==> config.mk <==
export PLATFORM = asap7
export DESIGN_NAME = ws2812_rx_flat
export DESIGN_NICKNAME = d
export VERILOG_FILES = /design/src/rtl/ws2812_rx_if.sv /design/src/rtl/ws2812_rx.sv /design/src/flat_wrapper.sv
export SDC_FILE = /design/constraint.sdc
export NUM_CORES = 1
export LEC_CHECK = 0
export BUFFER_PORTS_ARGS = -buffer_cell BUFx4_ASAP7_75t_R
export CORE_AREA = 1 1 18.1 18.3
export CORNER = TC
export CTS_BUF_LIST = BUFx8_ASAP7_75t_R
export CTS_CLUSTER_DIAMETER = 25
export DETAILED_ROUTE_END_ITERATION = 6
export DIE_AREA = 0 0 19.1 19.3
export GPL_ROUTABILITY_DRIVEN = 0
export PLACE_DENSITY_LB_ADDON = 0.1
export SLEW_MARGIN = 20
export SYNTH_ARGS = -nofsm -noshare
export SYNTH_HDL_FRONTEND = slang
export SYNTH_SLANG_ARGS = --single-unit
export TNS_END_PERCENT = 5
==> constraint.sdc <==
# times in ps, capacitances in fF
create_clock -name i_clk -period 533 [get_ports i_clk]
set_input_delay 26.65 -clock i_clk [delete_from_list [all_inputs] [get_ports i_clk]]
set_output_delay 26.65 -clock i_clk [all_outputs]
set_load 5 [all_outputs]
==> src/rtl/ws2812_rx_if.sv <==
// ws2812_rx_if: pixel-write and frame-status bundle of the WS2812B receiver.
// The master side (the decoder) drives every signal.
interface ws2812_rx_if #(
   parameter int ADDR_WIDTH = 5
);
   logic                  o_wr_en;
   logic [ADDR_WIDTH-1:0] o_wr_addr;
   logic [23:0]           o_wr_data;
   logic                  o_frame_done;
   logic                  o_frame_err;
   logic [ADDR_WIDTH:0]   o_pixel_count;
   logic                  o_busy;

   modport master (
      output o_wr_en, o_wr_addr, o_wr_data,
      output o_frame_done, o_frame_err,
      output o_pixel_count, o_busy
   );

   modport slave (
      input o_wr_en, o_wr_addr, o_wr_data,
      input o_frame_done, o_frame_err,
      input o_pixel_count, o_busy
   );
endinterface

==> src/rtl/ws2812_rx.sv <==
// ws2812_rx: WS2812B NRZ line decoder writing 24-bit GRB pixels to a RAM.
// Frames are delimited by a long low gap; errors are reported per frame.
module ws2812_rx #(
   parameter int ADDR_WIDTH = 5,
   parameter int PIXELS     = 32,
   parameter int MIN_HIGH   = 10,
   parameter int BIT_THRESH = 60,
   parameter int MAX_HIGH   = 150,
   parameter int RESET_CYC  = 5000
) (
   input  logic        i_clk,
   input  logic        i_rst_n,
   input  logic        i_din,
   ws2812_rx_if.master pix
);
   localparam int HW = $clog2(MAX_HIGH + 2);
   localparam int LW = $clog2(RESET_CYC + 1);
   localparam int CW = ADDR_WIDTH + 1;

   typedef enum logic [1:0] {
      SYNC, IDLE, HIGH, LOW
   } state_t;

   state_t                state_q, state_d;
   logic [1:0]            sync_q, sync_d;
   logic [HW-1:0]         hcnt_q, hcnt_d;
   logic [LW-1:0]         lcnt_q, lcnt_d;
   logic [23:0]           shreg_q, shreg_d;
   logic [4:0]            bcnt_q, bcnt_d;
   logic [CW-1:0]         wcnt_q, wcnt_d;
   logic                  err_q, err_d;
   logic                  wr_en_q, wr_en_d;
   logic [ADDR_WIDTH-1:0] wr_addr_q, wr_addr_d;
   logic [23:0]           wr_data_q, wr_data_d;
   logic                  done_q, done_d;
   logic                  ferr_q, ferr_d;
   logic [CW-1:0]         pcnt_q, pcnt_d;

   logic        din_s;
   logic        bit_v;
   logic [23:0] shifted;
   logic        gap_end;

   assign din_s   = sync_q[1];
   assign bit_v   = (hcnt_q >= HW'(BIT_THRESH));
   assign shifted = {shreg_q[22:0], bit_v};
   assign gap_end = (lcnt_q >= LW'(RESET_CYC - 1));
   assign sync_d  = {sync_q[0], i_din};

   always_comb begin
      state_d   = state_q;
      hcnt_d    = hcnt_q;
      lcnt_d    = lcnt_q;
      shreg_d   = shreg_q;
      bcnt_d    = bcnt_q;
      wcnt_d    = wcnt_q;
      err_d     = err_q;
      wr_en_d   = 1'b0;
      wr_addr_d = wr_addr_q;
      wr_data_d = wr_data_q;
      done_d    = 1'b0;
      ferr_d    = 1'b0;
      pcnt_d    = pcnt_q;
      unique case (state_q)
         SYNC: begin
            if (din_s) begin
               lcnt_d = '0;
            end else if (gap_end) begin
               state_d = IDLE;
               lcnt_d  = '0;
               wcnt_d  = '0;
               bcnt_d  = '0;
               err_d   = 1'b0;
               if (err_q) begin
                  done_d = 1'b1;
                  ferr_d = 1'b1;
                  pcnt_d = wcnt_q;
               end
            end else begin
               lcnt_d = lcnt_q + 1'b1;
            end
         end
         IDLE: begin
            if (din_s) begin
               state_d = HIGH;
               hcnt_d  = HW'(1);
               wcnt_d  = '0;
            end
         end
         HIGH: begin
            if (din_s) begin
               hcnt_d = hcnt_q + 1'b1;
               // a high longer than MAX_HIGH means the line is stuck
               if (hcnt_q >= HW'(MAX_HIGH)) begin
                  err_d   = 1'b1;
                  state_d = SYNC;
                  lcnt_d  = '0;
               end
            end else begin
               state_d = LOW;
               lcnt_d  = LW'(1);
               if (hcnt_q < HW'(MIN_HIGH)) begin
                  err_d = 1'b1;
               end else begin
                  shreg_d = shifted;
                  if (bcnt_q == 5'd23) begin
                     bcnt_d = '0;
                     if (wcnt_q < CW'(PIXELS)) begin
                        wr_en_d   = 1'b1;
                        wr_addr_d = wcnt_q[ADDR_WIDTH-1:0];
                        wr_data_d = shifted;
                        wcnt_d    = wcnt_q + 1'b1;
                     end
                  end else begin
                     bcnt_d = bcnt_q + 1'b1;
                  end
               end
            end
         end
         LOW: begin
            if (din_s) begin
               state_d = HIGH;
               hcnt_d  = HW'(1);
            end else if (gap_end) begin
               state_d = IDLE;
               done_d  = 1'b1;
               ferr_d  = err_q | (bcnt_q != 5'd0);
               pcnt_d  = wcnt_q;
               wcnt_d  = '0;
               bcnt_d  = '0;
               err_d   = 1'b0;
               lcnt_d  = '0;
            end else begin
               lcnt_d = lcnt_q + 1'b1;
            end
         end
         default: state_d = SYNC;
      endcase
   end

   always_ff @(posedge i_clk or negedge i_rst_n) begin
      if (!i_rst_n) begin
         state_q   <= SYNC;
         sync_q    <= '0;
         hcnt_q    <= '0;
         lcnt_q    <= '0;
         shreg_q   <= '0;
         bcnt_q    <= '0;
         wcnt_q    <= '0;
         err_q     <= 1'b0;
         wr_en_q   <= 1'b0;
         wr_addr_q <= '0;
         wr_data_q <= '0;
         done_q    <= 1'b0;
         ferr_q    <= 1'b0;
         pcnt_q    <= '0;
      end else begin
         state_q   <= state_d;
         sync_q    <= sync_d;
         hcnt_q    <= hcnt_d;
         lcnt_q    <= lcnt_d;
         shreg_q   <= shreg_d;
         bcnt_q    <= bcnt_d;
         wcnt_q    <= wcnt_d;
         err_q     <= err_d;
         wr_en_q   <= wr_en_d;
         wr_addr_q <= wr_addr_d;
         wr_data_q <= wr_data_d;
         done_q    <= done_d;
         ferr_q    <= ferr_d;
         pcnt_q    <= pcnt_d;
      end
   end

   assign pix.o_wr_en       = wr_en_q;
   assign pix.o_wr_addr     = wr_addr_q;
   assign pix.o_wr_data     = wr_data_q;
   assign pix.o_frame_done  = done_q;
   assign pix.o_frame_err   = ferr_q;
   assign pix.o_pixel_count = pcnt_q;
   assign pix.o_busy        = (state_q == HIGH) || (state_q == LOW);
endmodule

==> src/flat_wrapper.sv <==
// flat-port wrapper written by rule: the top's interface ports become plain ports
module ws2812_rx_flat 
#(
   parameter int ADDR_WIDTH = 5,
   parameter int PIXELS     = 32,
   parameter int MIN_HIGH   = 10,
   parameter int BIT_THRESH = 60,
   parameter int MAX_HIGH   = 150,
   parameter int RESET_CYC  = 5000
)
  (i_clk, i_rst_n, i_din, pix_o_wr_en, pix_o_wr_addr, pix_o_wr_data, pix_o_frame_done, pix_o_frame_err, pix_o_pixel_count, pix_o_busy);
  ws2812_rx_if #(.ADDR_WIDTH(ADDR_WIDTH)) pix_i ();
  input  logic i_clk;
  input  logic i_rst_n;
  input  logic i_din;
  output wire logic [$bits(pix_i.o_wr_en)-1:0] pix_o_wr_en;
  output wire logic [$bits(pix_i.o_wr_addr)-1:0] pix_o_wr_addr;
  output wire logic [$bits(pix_i.o_wr_data)-1:0] pix_o_wr_data;
  output wire logic [$bits(pix_i.o_frame_done)-1:0] pix_o_frame_done;
  output wire logic [$bits(pix_i.o_frame_err)-1:0] pix_o_frame_err;
  output wire logic [$bits(pix_i.o_pixel_count)-1:0] pix_o_pixel_count;
  output wire logic [$bits(pix_i.o_busy)-1:0] pix_o_busy;
  assign pix_o_wr_en = pix_i.o_wr_en;
  assign pix_o_wr_addr = pix_i.o_wr_addr;
  assign pix_o_wr_data = pix_i.o_wr_data;
  assign pix_o_frame_done = pix_i.o_frame_done;
  assign pix_o_frame_err = pix_i.o_frame_err;
  assign pix_o_pixel_count = pix_i.o_pixel_count;
  assign pix_o_busy = pix_i.o_busy;
  ws2812_rx #(.ADDR_WIDTH(ADDR_WIDTH), .PIXELS(PIXELS), .MIN_HIGH(MIN_HIGH), .BIT_THRESH(BIT_THRESH), .MAX_HIGH(MAX_HIGH), .RESET_CYC(RESET_CYC)) u_core (.i_clk(i_clk), .i_rst_n(i_rst_n), .i_din(i_din), .pix(pix_i));
endmodule
Word level (Yosys, flattened, before mapping)
Cells that the tools add are included.
W data, S select, Z words.
{ "totals": {"inputBits": 3, "out_inout_bits": 39, "wordCells": 120, "reg_bits": 98} }
{ "op_classes": {"addsub": 4, "reduce_logical": 18, "eq_ne": 20, "n_bitwise": 3, "magnitude_cmp": 5, "n_mux": 56} }
{ "ops": {"columns": ["cell", "n"], "rows": [
  ["$mux W6", 12],
  ["$mux W13", 5],
  ["$pmux W13 S3", 1],
  ["$mux W5", 5],
  ["$ne A2 B1 Y1 const B", 9],
  ["$pmux W6 S3", 1],
  ["$mux W1", 17],
  ["$mux W8", 2],
  ["$pmux W8 S2", 1],
  ["$reduce_and A5 Y1", 3],
  ["$add A13 B1 Y13 const B", 1],
  ["$ge A13 B13 Y1 const B", 1],
  ["$mux W2", 6],
  ["$pmux W6 S2", 1],
  ["$reduce_and A3 Y1", 4],
  ["$ne A2 B2 Y1 const B", 5],
  ["$pmux W5 S2", 1],
  ["$add A8 B1 Y8 const B", 1],
  ["$ge A8 B6 Y1 const B", 1],
  ["$ge A8 B8 Y1 const B", 1],
  ["$lt A8 B4 Y1 const B", 1],
  ["$pmux W2 S4", 1],
  ["$reduce_and A7 Y1", 1],
  ["$add A6 B1 Y6 const B", 1],
  ["17 further kinds", 24]
]} }

Logic depth before layout (Yosys ltp)
Gate-level depths: netlist of run 1.
{ "logic_depth": {"word_depth": 6, "mapped_depth": 8, "ltp_nobuf": 6} }

Worst setup path after synthesis of run 1
Ideal clock, no wire load.
{ "synth_timing": {"path_kind": "reg-to-reg", "startpoint": "register u_core.bcnt_q[0]", "endpoint": "register u_core.wr_addr_q[0] (netlist: u_core.pix.o_wr_addr[0])", "arrival_ps": 284.3, "n_path_buf": 2, "path_stages_with_launch": 8, "synth_period_minus_slack_ps": 303.3, "required_time_ps": 514.0, "setup_ps": 19.0, "path_slack_ps": 229.7, "path_cell_list": "DFFASRHQNx1 -> OR3x1 -> OR4x1 -> OR3x1 -> INVx2 -> BUFx6f -> BUFx12f -> OA21x2"} }
{ "synth_via": {"elab_chain_len": 2} }
{ "synth_lines": {"columns": ["item", "line", "rtl"], "rows": [
  ["start: declaration", "ws2812_rx.sv:29", "logic [4:0] bcnt_q, bcnt_d;"],
  ["start signal: assignment", "ws2812_rx.sv:163", "bcnt_q <= bcnt_d;"],
  ["$eq A5 B5 Y1", "ws2812_rx.sv:106", "if (bcnt_q == 5'd23) begin"],
  ["$reduce_and A5 Y1 (no source line)", null, null],
  ["end signal: assignment", "ws2812_rx.sv:167", "wr_addr_q <= wr_addr_d;"],
  ["end: declaration", "ws2812_rx.sv:33", "logic [ADDR_WIDTH-1:0] wr_addr_q, wr_addr_d;"]
]} }
Every way passes these cells.
A chain may end at the register's enable or synchronous reset.

Worst setup path in the final report of run 1
{ "layout_timing": {"startpoint": "register u_core.sync_q[1]", "endpoint": "register u_core.lcnt_q[11]"} }
{ "layout_via": {"elab_chain_len": 2, "elab_cells_between_ends": 6, "cone_classes": "eq/ne (2); mux (3); reduce/logical (1)"} }
{ "layout_lines": {"columns": ["item", "line", "rtl"], "rows": [
  ["start: declaration", "ws2812_rx.sv:25", "logic [1:0] sync_q, sync_d;"],
  ["start signal: assignment", "ws2812_rx.sv:159", "sync_q <= sync_d;"],
  ["$ne A3 B3 Y1 (no source line), or another cell as far along", null, null],
  ["$reduce_and A3 Y1 (no source line) / $pmux W13 S3 (equally long branches)", null, null],
  ["end signal: assignment", "ws2812_rx.sv:161", "lcnt_q <= lcnt_d;"],
  ["end: declaration", "ws2812_rx.sv:27", "logic [LW-1:0] lcnt_q, lcnt_d;"]
]} }
Parallel ways exist; a longest one is shown, timed or not.

==> results of run 1 <==
## sequential cells by signal (all words and copies together), names as in the netlist, 2 cells and up
| name | cells |
|---|---|
| u_core.shreg_q | 23 |
| u_core.lcnt_q | 13 |
| u_core.pix.o_pixel_count | 6 |
| u_core.sync_q | 2 |
| u_core.state_q | 2 |
| u_core.wcnt_q | 6 |
| u_core.bcnt_q | 5 |
| u_core.pix.o_wr_addr | 5 |
| u_core.hcnt_q | 8 |
| u_core.pix.o_wr_data | 24 |
## worst register-to-register path: cells and delay by family (launching register included)
kind                   cells  stage delay, ps
AO/OA/AOI/OAI              1              55
buffers and inverters      2             111
flip-flops                 1             100
AND/OR/NAND/NOR            3             116
## area by class of cell
class / count / area [µm²]
timing repair buffer: 49 / 4.913
tap: 126 / 3.674
clock buffer: 9 / 1.575
tie: 98 / 4.287
clock inverter: 6 / 0.4228
inverter: 59 / 2.610
sequential: 98 / 37.15
fill: 1350 / 206.0
multi-input combinational: 294 / 29.67
## placed cells by master (no fill, tap or decap), types with 3 or more instances in the layout
cell	netlist	layout
OR5x1	6	6
OR4x1	13	13
NAND2x1	42	42
NOR2x1	7	7
AO32x1	3	3
OR2x2	5	5
OA211x2	6	6
AO21x1	22	22
OAI21x1	13	13
AND2x2	11	11
INVx1	57	58
AND4x1	7	7
DFFASRHQNx1	98	98
AOI22x1	3	3
INVx2	2	5
BUFx8	0	9
AND3x1	38	38
AOI21x1	37	37
OR3x1	26	26
BUFx3	4	5
BUFx4	0	41
OA21x2	45	45
TIEHIx1	1	98
## final timing paths
check | start | endpoint | slack [ps] | cells past startpoint
max | u_core.sync_q[1]$_DFF_PN0_ | u_core.lcnt_q[11]$_DFFE_PN0P_ | 134 | 6
min | i_rst_n | u_core.pix.o_wr_data[3]$_DFFE_PN0P_ | 2 | 1
max reg2reg | u_core.sync_q[1]$_DFF_PN0_ | u_core.lcnt_q[11]$_DFFE_PN0P_ | 134 | 6
min reg2reg | u_core.sync_q[0]$_DFF_PN0_ | u_core.sync_q[1]$_DFF_PN0_ | 47 | 1
max in group asynchronous | i_rst_n | u_core.pix.o_wr_data[21]$_DFFE_PN0P_ | 402 | 2
min in group i_clk | i_din | u_core.sync_q[0]$_DFF_PN0_ | 11 | 3
## kinds of logic after synthesis
kind of cell	count (synthesis)
other	1
adder cells (fa/ha/maj)	1
flip-flops	98
XOR/XNOR	1
buffers and inverters	85
AO/OA/AOI/OAI	136
AND/OR/NAND/NOR	156
## power groups by stage
stage	Clock, W	Sequential, W	Combinational, W
2_1_floorplan	0	0.000213	0.0000750
3_3_place_gp	0	0.000220	0.0000829
3_5_place_dp	0	0.000221	0.0000840
4_1_cts	0.000144	0.000216	0.0000844
5_1_grt	0.000150	0.000218	0.0000893
6_report	0.000139	0.000216	0.0000837
## metal layers
metal / share of wire / GRT usage / vias to the layer above
M1: - / - / 1797
M2: 0.43 / 0.1156 / 2734
M3: 0.49 / 0.09792 / 150
M4: 0.048 / 0.01362 / 38
M5: 0.026 / 0.01642 / 0
M6: 0 / 0 / 0
M7: 0 / 0 / -
## stage by stage
stage          setup WS [ps]  total power (W)
6_report               134.2        0.0004387
5_1_grt                122.0        0.0004580
4_1_cts                136.4        0.0004452
3_5_place_dp           137.3        0.0003045
3_3_place_gp           143.1        0.0003030
2_1_floorplan          229.7        0.0002881
==> results_dict.tcl, run 1 <==
set metrics [dict create \
    status "finished, final reports clean" \
    cts_hold_buf 2 \
    synthDistinctLibCells 33 \
    drt-initial-drc-count 109 \
    setup_tns_ps 0 \
    p_clk_frac 0.318 \
    vdd_drop_max_mv 1.177 \
    cts_setup_buffers 0 \
    critical_path.top_delay_family "simple AND/OR/NAND/NOR gates" \
    synth-adder-area-share 0.001830 \
    end_kind "flip-flop" \
    min_period_ps 398.8 \
    cellInternalPower_w 0.0002758 \
    dpl.cell_count 722 \
    critPathKind "flip-flop to flip-flop" \
    cp_slowest_cell "DFFASRHQNx1" \
    critPathMaxFanout 12 \
    relSlewSlack 0.3914 \
    avgRoutedWirePerCell_um 1.965 \
    wl_m3_um 712 \
    fin_nets 612 \
    synth_common_cells "DFFASRHQNx1 (98), INVx1 (57), OA21x2 (45), NAND2x1 (42), AND3x1 (38)" \
    switching_share 0.3712 \
    die_y_um 19.30 \
    synth_xor_xnor_area_share 0.002237 \
    synthCells 478 \
    hold_viol 0 \
    drive_above_1_share 0.2251 \
    diodes 0 \
    synth_seq_cells 98 \
    fmax_ghz 2.507 \
    ys_seq_area_frac 0.5182 \
    drc_errors 0 \
    skew_ps 4.502 \
    ys.warnings.count 1 \
    cts.path.max_buffers 2 \
    grt_max_degree 72 \
    synth_comb_area_leader "compound AO/OA/AOI/OAI gates" \
    setup_viol 0 \
    wl_mm 1.452 \
    netlist_area_um2 71.69 \
    p_leak_nw 63.99 \
    drv_cap 0 \
    synth_flop_cell "DFFASRHQNx1" \
    area_growth_syn_to_layout_pct 17.59 \
    p_seq_frac 0.491 \
    powerDensity_nw_per_um2 5204 \
    maxSlewViolCount 0 \
    critPathArrivalTime_ps 439 \
    pwr-share-comb 0.191 \
    timing.final.crit_share 0.7483 \
    die_area_um2 368.6 \
    yosysMostFrequentCell "DFFASRHQNx1" \
    synthSimpleGateAreaFrac 0.1979 \
    finalNonFillerCells 739 \
    port_buffers 41 \
    postLayoutCoreUtil 0.2904 \
    routed_via_density 6.386 \
    clock_latency_ps 57 \
    grt_first_pass_wirelength_mm 2.315 \
    required_ps 573 \
    cts_resized 0 \
    crit_chain "INVx1 > AND4x1 > AO21x1 > BUFx3 > OR5x1 > AND3x1" \
    vias 4719 \
    async_flop_share 1.000 \
    worst_pin_slew_ps 194.7 \
    grtUsageTotal 0.04981 \
    cts_tree "built" \
    synth_compound_area_frac 0.2119 \
    dr_wl_m4_um 70 \
    placed_area_um2 82.16 \
    power_switching_w 0.0001629 \
    hp-class "input port to async pin" \
    rsz0062_at_grt "false" \
    synth_top_area_share 0.5182 \
    grt_pass1_vias 4453 \
    overflow 0 \
    htreeDepth 3 \
    yosys.area.top_type "DFFASRHQNx1" \
    ant_nets 0 \
    worstSetupStartpointType "flip-flop" \
    root_buffer "BUFx8" \
    design_area_um2 84.30 \
    cts.sinks 98 \
    dp_hpwl_um 984.8 \
    cp_slowest_stage_delay_ps 100 \
    first_pass_iters 3 \
    fp.coreArea_um2 290.3 \
    worst-path-buf-inv 2 \
    synth.avg_cell_area_um2 0.1500 \
    cts.clk_slew.worst_paths_ps 19 \
    row_count 63 \
    m2_length_um 630 \
    synth_area_leaders "DFFASRHQNx1 (52%), OA21x2 (6.4%), AOI21x1 (6.0%)" \
    cts_buffers 9 \
    die_w_um 19.10 \
    start_util 0.2470 \
    hold_ws_ps 1.641 \
    ios 42 \
]
Power figures use the tool's default switching activity.
==> inputs of run 2 (changes only) <==
ABC_AREA = 1   (was not set)
CORE_AREA = 1 1 18.7 18.9   (was 1 1 18.1 18.3)
DIE_AREA = 0 0 19.7 19.9   (was 0 0 19.1 19.3)
clock period = 360 ps   (was 533 ps; I/O delays follow)
==> run 2 against run 1 <==
Net effect:
- sequential cell count unchanged
- synthesized area up 7.5%
- die area up 6.3%
- wire length down 1.8%
- cell area up 10%
- cell count up 12%
- worst hold slack better by 5.9 ps
- fmax up 28%
- register-to-register slack worse by 85 ps
- clock skew up 1.3 ps
- combinational power down 70%
- critical endpoint is now u_core.pix.o_wr_addr[0]$_DFFE_PN0P_
==> results_dict.tcl, run 2 <==
set metrics [dict create \
    status "finished, final reports clean" \
    drc_errors 0 \
    maxSlewViolCount 0 \
    final_cell_mix "DFFASRHQNx1 (98), TIEHIx1 (98), INVx1 (81)" \
    htreeDepth 3 \
    netlist_area_um2 77.10 \
    dp_hpwl_um 993.7 \
    area_growth_syn_to_layout_pct 20.46 \
    hold_viol 0 \
    avgRoutedWirePerCell_um 1.724 \
    root_buffer "BUFx8" \
    synthCells 540 \
    rrSetupSlack_ps 49 \
    overflow 0 \
    routed_via_density 5.805 \
    ys_seq_area_frac 0.4818 \
    cts.clk_slew.worst_paths_ps 22 \
    synth_flop_cell "DFFASRHQNx1" \
    ant_nets 0 \
    synth.avg_cell_area_um2 0.1428 \
    cts.sinks 98 \
    wl_mm 1.426 \
    setup_tns_ps 0 \
    fmax_ghz 3.216 \
    die_w_um 19.70 \
    start_util 0.2450 \
    die_y_um 19.90 \
    p_leak_nw 71.31 \
    clock_latency_ps 59 \
    yosys.area.top_type "DFFASRHQNx1" \
    row_count 66 \
    end_kind "flip-flop" \
    grt_first_pass_wirelength_mm 2.347 \
    power_switching_w 0.0001575 \
    drv_cap 0 \
    path_common_cell "NAND2x1" \
    worst_pin_slew_ps 130.5 \
    critical_path.top_delay_family "simple AND/OR/NAND/NOR gates" \
    p_seq_frac 0.403 \
    largest_reg_flops 24 \
    synth_area_leaders "DFFASRHQNx1 (48%), NAND2x1 (6.9%), AO21x1 (6.8%)" \
    synth_common_cells "DFFASRHQNx1 (98), INVx1 (81), NAND2x1 (61), AO21x1 (60), NOR2x1 (60)" \
    p_clk_frac 0.541 \
    ios 42 \
    worstSetupStartpointType "flip-flop" \
    rr_endpoint "u_core.pix.o_wr_addr[0]$_DFFE_PN0P_" \
    finalNonFillerCells 827 \
    hp-class "input port to async pin" \
    reg2reg_depth 8 \
    drt-initial-drc-count 108 \
    grt_pass1_vias 4579 \
    timing.critical_path.from "u_core.hcnt_q[7]$_DFFE_PN0P_" \
    ys.warnings.count 1 \
    skew_ps 5.800 \
    relSlewSlack 0.5922 \
    critPathArrivalTime_ps 351 \
    yosysMostFrequentCell "DFFASRHQNx1" \
    vdd_drop_max_mv 2.284 \
    synth_seq_cells 98 \
    cts_buffers 9 \
    port_buffers 41 \
    switching_share 0.3576 \
    critPathKind "flip-flop to flip-flop" \
    cts_setup_buffers 0 \
    first_pass_iters 3 \
    timing.final.crit_share 0.8636 \
    pwr-share-comb 0.056 \
    required_ps 400 \
    async_flop_share 1.000 \
    cellInternalPower_w 0.0002828 \
    cts_tree "built" \
    setup_viol 0 \
    fin_nets 693 \
    diodes 0 \
    cp_slowest_stage_delay_ps 82 \
    grtUsageTotal 0.04672 \
    fp.coreArea_um2 314.7 \
    crit_chain "NAND2x1 > NOR2x1 > NAND2x1 > AND2x4 > NAND2x2 > BUFx6f > NAND2x1 > OA21x2" \
    cp_slowest_cell "DFFASRHQNx1" \
    vias 4801 \
    powerDensity_nw_per_um2 4742 \
    grt_max_degree 93 \
    min_period_ps 310.9 \
    synth_top_area_share 0.4818 \
    drive_above_1_share 0.1942 \
    dpl.cell_count 803 \
    rsz0062_at_grt "false" \
    worst-path-buf-inv 1 \
    synthDistinctLibCells 36 \
    cts.path.max_buffers 2 \
    critPathMaxFanout 24 \
    rr_startpoint "u_core.hcnt_q[7]$_DFFE_PN0P_" \
    die_area_um2 392.0 \
]
-- run 2: cell count changes after synthesis, sizes merged, moves of 21 or more --
cell and change:
INV +31, AO21 +38, OA21 -32, AOI21 -21
NOR2 +58, AND3 -23, NAND2 +22, OAI21 +29
OR3 -22
-- run 2: area by class of cell --
type                            instances  area [µm²]
Tap cell                              132       3.849
Clock buffer                            9       1.575
Inverter                               90       4.155
Tie cell                               98       4.287
Sequential cell                        98       37.15
Clock inverter                          7       1.443
Timing Repair Buffer                   60       6.517
Fill cell                            1485       221.8
Multi-Input combinational cell        333       33.90
-- run 2: routing by layer --
metal	up-vias	part of all wire	GRT usage	wire [µm]
M4	36	0.041	0.01348	58
M6	0	0	0	0
M2	2749	0.46	0.1100	649
M1	1910	-	-	-
M3	106	0.48	0.09126	683
M7	-	0	0	0
M5	0	0.025	0.01342	35
-- run 2: kinds of logic (layout without fill, tap and decap cells) --
family / after synthesis / count (layout) / share of synthesized area
simple gates: 185 / 185 / 0.2305
compound gates: 142 / 142 / 0.1967
buf+inv: 108 / 166 / 0.07791
flops: 98 / 98 / 0.4818
xor+xnor: 6 / 6 / 0.01248
other cells: 1 / 98 / 0.0005673
-- run 2: power by group through the flow --
stage	sequential (W)	clock [W]	combinational [W]
final	0.000177	0.000238	0.0000247
after global routing	0.000177	0.000253	0.0000270
after CTS	0.000177	0.000245	0.0000216
after detailed placement	0.000183	0	0.0000211
after global placement	0.000183	0	0.0000211
after floorplan	0.000182	0	0.0000137
-- run 2: stage by stage --
step / total power, W / cell area (µm²) / worst slack (ps) / utilization / hold slack, ps
after floorplan: 0.0001962 / 81.34 / 77.00 / - / -3.163
after global placement: 0.0002042 / 88.66 / 51.91 / 0.2818 / 30.64
after detailed placement: 0.0002041 / 88.66 / 51.02 / 0.2818 / 30.70
after CTS: 0.0004442 / 91.90 / 46.62 / 0.2920 / 7.723
after global routing: 0.0004575 / 92.87 / 33.36 / 0.2952 / 6.015
final: 0.0004404 / 92.87 / 49.09 / 0.2952 / 7.534
-- run 2: worst max-delay path by stage --
| stage | endpoint | slack (ps) | cells past startpoint |
|---|---|---|---|
| 6_report | u_core.pix.o_wr_addr[0]$_DFFE_PN0P_ | 49 | 8 |
| 5_1_grt | u_core.pix.o_wr_addr[0]$_DFFE_PN0P_ | 33 | 8 |
| 4_1_cts | u_core.pix.o_wr_data[22]$_DFFE_PN0P_ | 47 | 8 |
| 3_5_place_dp | u_core.lcnt_q[10]$_DFFE_PN0P_ | 51 | 8 |
| 3_3_place_gp | u_core.pix.o_wr_addr[0]$_DFFE_PN0P_ | 52 | 8 |
| 2_1_floorplan | u_core.pix.o_pixel_count[3]$_DFFE_PN0P_ | 77 | 9 |
-- run 2: tightest hold or removal path: stages --
cell and delay [ps]:
BUFx2 13, BUFx2 16, BUFx4 25, BUFx3 24
-- run 2: what timing repair did --
action,in CTS,in global routing
endpoints found under the hold margin,1,25
hold buffers,3,3
gates resized for setup,0,0
==> inputs of run 3 (changes only) <==
CELL_PAD_IN_SITES_DETAIL_PLACEMENT = 1   (was not set)
CELL_PAD_IN_SITES_GLOBAL_PLACEMENT = 1   (was not set)
==> run 3 against run 2 <==
Net effect:
- sequential cell count did not move
- total power down 0.41%
- fmax grew 0.75%
- worst setup slack improved by 2.3 ps
- clock power about the same
- sequential power about the same
- via count increased by 0.98%
- critical path depth did not move
- sequential share of layout area up 0.27 points
- critical path type unchanged
- largest power group unchanged
==> results_dict.tcl, run 3 (synthesis results as in run 2) <==
set metrics [dict create \
    status "finished, final reports clean" \
    port_buffers 41 \
    preCtsSetupSlack_ps 49.51 \
    end_kind "flip-flop" \
    critPathKind "flip-flop to flip-flop" \
    fin_ws_ps 51.40 \
    timing.final.crit_share 0.8572 \
    m2_length_um 659 \
    drive_above_1_share 0.1919 \
    worst_pin_slew_ps 154.4 \
    cts_setup_buffers 0 \
    fillCellCount 1673 \
    start_util 0.2450 \
    setup_viol 0 \
    overflow 0 \
    ant_nets 0 \
    cts.path.max_buffers 2 \
    postLayoutCoreUtil 0.2932 \
    skew_ps 5.676 \
    rsz0062_at_grt "false" \
    vias 4848 \
    routed_via_density 5.876 \
    drv_cap 0 \
    drc_errors 0 \
    grt_max_degree 99 \
    largest_reg_flops 24 \
    cts_tree "built" \
    diodes 0 \
    vdd_drop_max_mv 1.762 \
    cts.clk_slew.worst_paths_ps 21 \
    root_buffer "BUFx8" \
    cts_resized 0 \
    final_cell_mix "DFFASRHQNx1 (98), TIEHIx1 (98), INVx1 (81)" \
    min_period_ps 308.6 \
    row_count 66 \
    clock_latency_ps 59 \
    hold_ws_ps 4.092 \
    die_w_um 19.70 \
    ios 42 \
    die_y_um 19.90 \
    powerDensity_nw_per_um2 4753 \
    setup_tns_ps 0 \
    maxSlewViolCount 0 \
    hp-class "input port to async pin" \
    fp.coreArea_um2 314.7 \
    drt-initial-drc-count 71 \
    grt_first_pass_wirelength_mm 2.447 \
    fmax_ghz 3.240 \
    dr_wl_m4_um 56 \
    top_layer "M5" \
    dp_hpwl_mm 1.068 \
    wl_m3_um 762 \
    relSlewSlack 0.5174 \
    grt_pass1_vias 4900 \
    required_ps 400 \
    worstSetupStartpointType "flip-flop" \
    p_leak_nw 70.81 \
    fin_nets 691 \
    hold_viol 0 \
    cts_buffers 9 \
    critPathMaxFanout 36 \
    wl_mm 1.516 \
    die_area_um2 392.0 \
    avgRoutedWirePerCell_um 1.838 \
    cts.sinks 98 \
    first_pass_iters 3 \
    critPathArrivalTime_ps 349 \
    area_growth_syn_to_layout_pct 19.67 \
    htreeDepth 3 \
    grtUsageTotal 0.04926 \
]
run 3: worst max-delay path, cell delays in order, from the launching register on:
cell,delay (ps)
DFFASRHQNx1,79
NAND2x1,27
NOR2x1,21
NAND2x1,19
AND2x4,32
NAND2x2,23
BUFx6f,40
NAND2x1,18
OA21x2,23
run 3: layer usage:
layer / GRT usage / vias to the layer above
M7: 0 / -
M6: 0 / 0
M5: 0.01426 / 0
M4: 0.01378 / 37
M3: 0.1042 / 90
M2: 0.1068 / 2815
M1: - / 1906
run 3: area by class of cell:
type / instances / area (µm²) / area share
Clock inverter: 6 / 0.8894 / 0.009640
Tap cell: 132 / 3.849 / 0.04172
Sequential cell: 98 / 37.15 / 0.4027
Clock buffer: 10 / 1.750 / 0.01896
Inverter: 90 / 4.155 / 0.04504
Multi-Input combinational cell: 333 / 33.90 / 0.3674
Tie cell: 98 / 4.287 / 0.04646
Timing Repair Buffer: 58 / 6.284 / 0.06811
run 3: power breakdown:
group	switching [W]	internal, W
Combinational	0.0000184	0.00000614
Clock	0.000130	0.000107
Sequential	0.00000160	0.000176
Total	0.000150	0.000289
run 3: through the flow:
step,area (µm²),total power (W),cells
floorplan,81.34,0.0001962,637
global placement,88.43,0.0002039,801
detailed placement,88.43,0.0002040,801
CTS,91.29,0.0004436,820
global route,92.26,0.0004584,825
finish,92.26,0.0004386,825
run 3: path summary, 6_finish.rpt:
path / depth (start not counted) / start / end / slack (ps)
hold / removal: 4 / i_rst_n / u_core.pix.o_wr_data[12]$_DFFE_PN0P_ / 4
setup / recovery: 8 / u_core.hcnt_q[6]$_DFFE_PN0P_ / u_core.pix.o_wr_data[17]$_DFFE_PN0P_ / 51
setup reg to reg: 8 / u_core.hcnt_q[6]$_DFFE_PN0P_ / u_core.pix.o_wr_data[17]$_DFFE_PN0P_ / 51
max in group asynchronous: 4 / i_rst_n / u_core.bcnt_q[2]$_DFFE_PN0P_ / 283
hold reg to reg: 1 / u_core.sync_q[0]$_DFF_PN0_ / u_core.sync_q[1]$_DFF_PN0_ / 47
min in group i_clk: 4 / i_din / u_core.sync_q[0]$_DFF_PN0_ / 18
run 3: timing repair:
action                                 in CTS  in global routing
hold buffers                                3                  3
endpoints found under the hold margin       1                 31
setup endpoints to repair                   0                  0
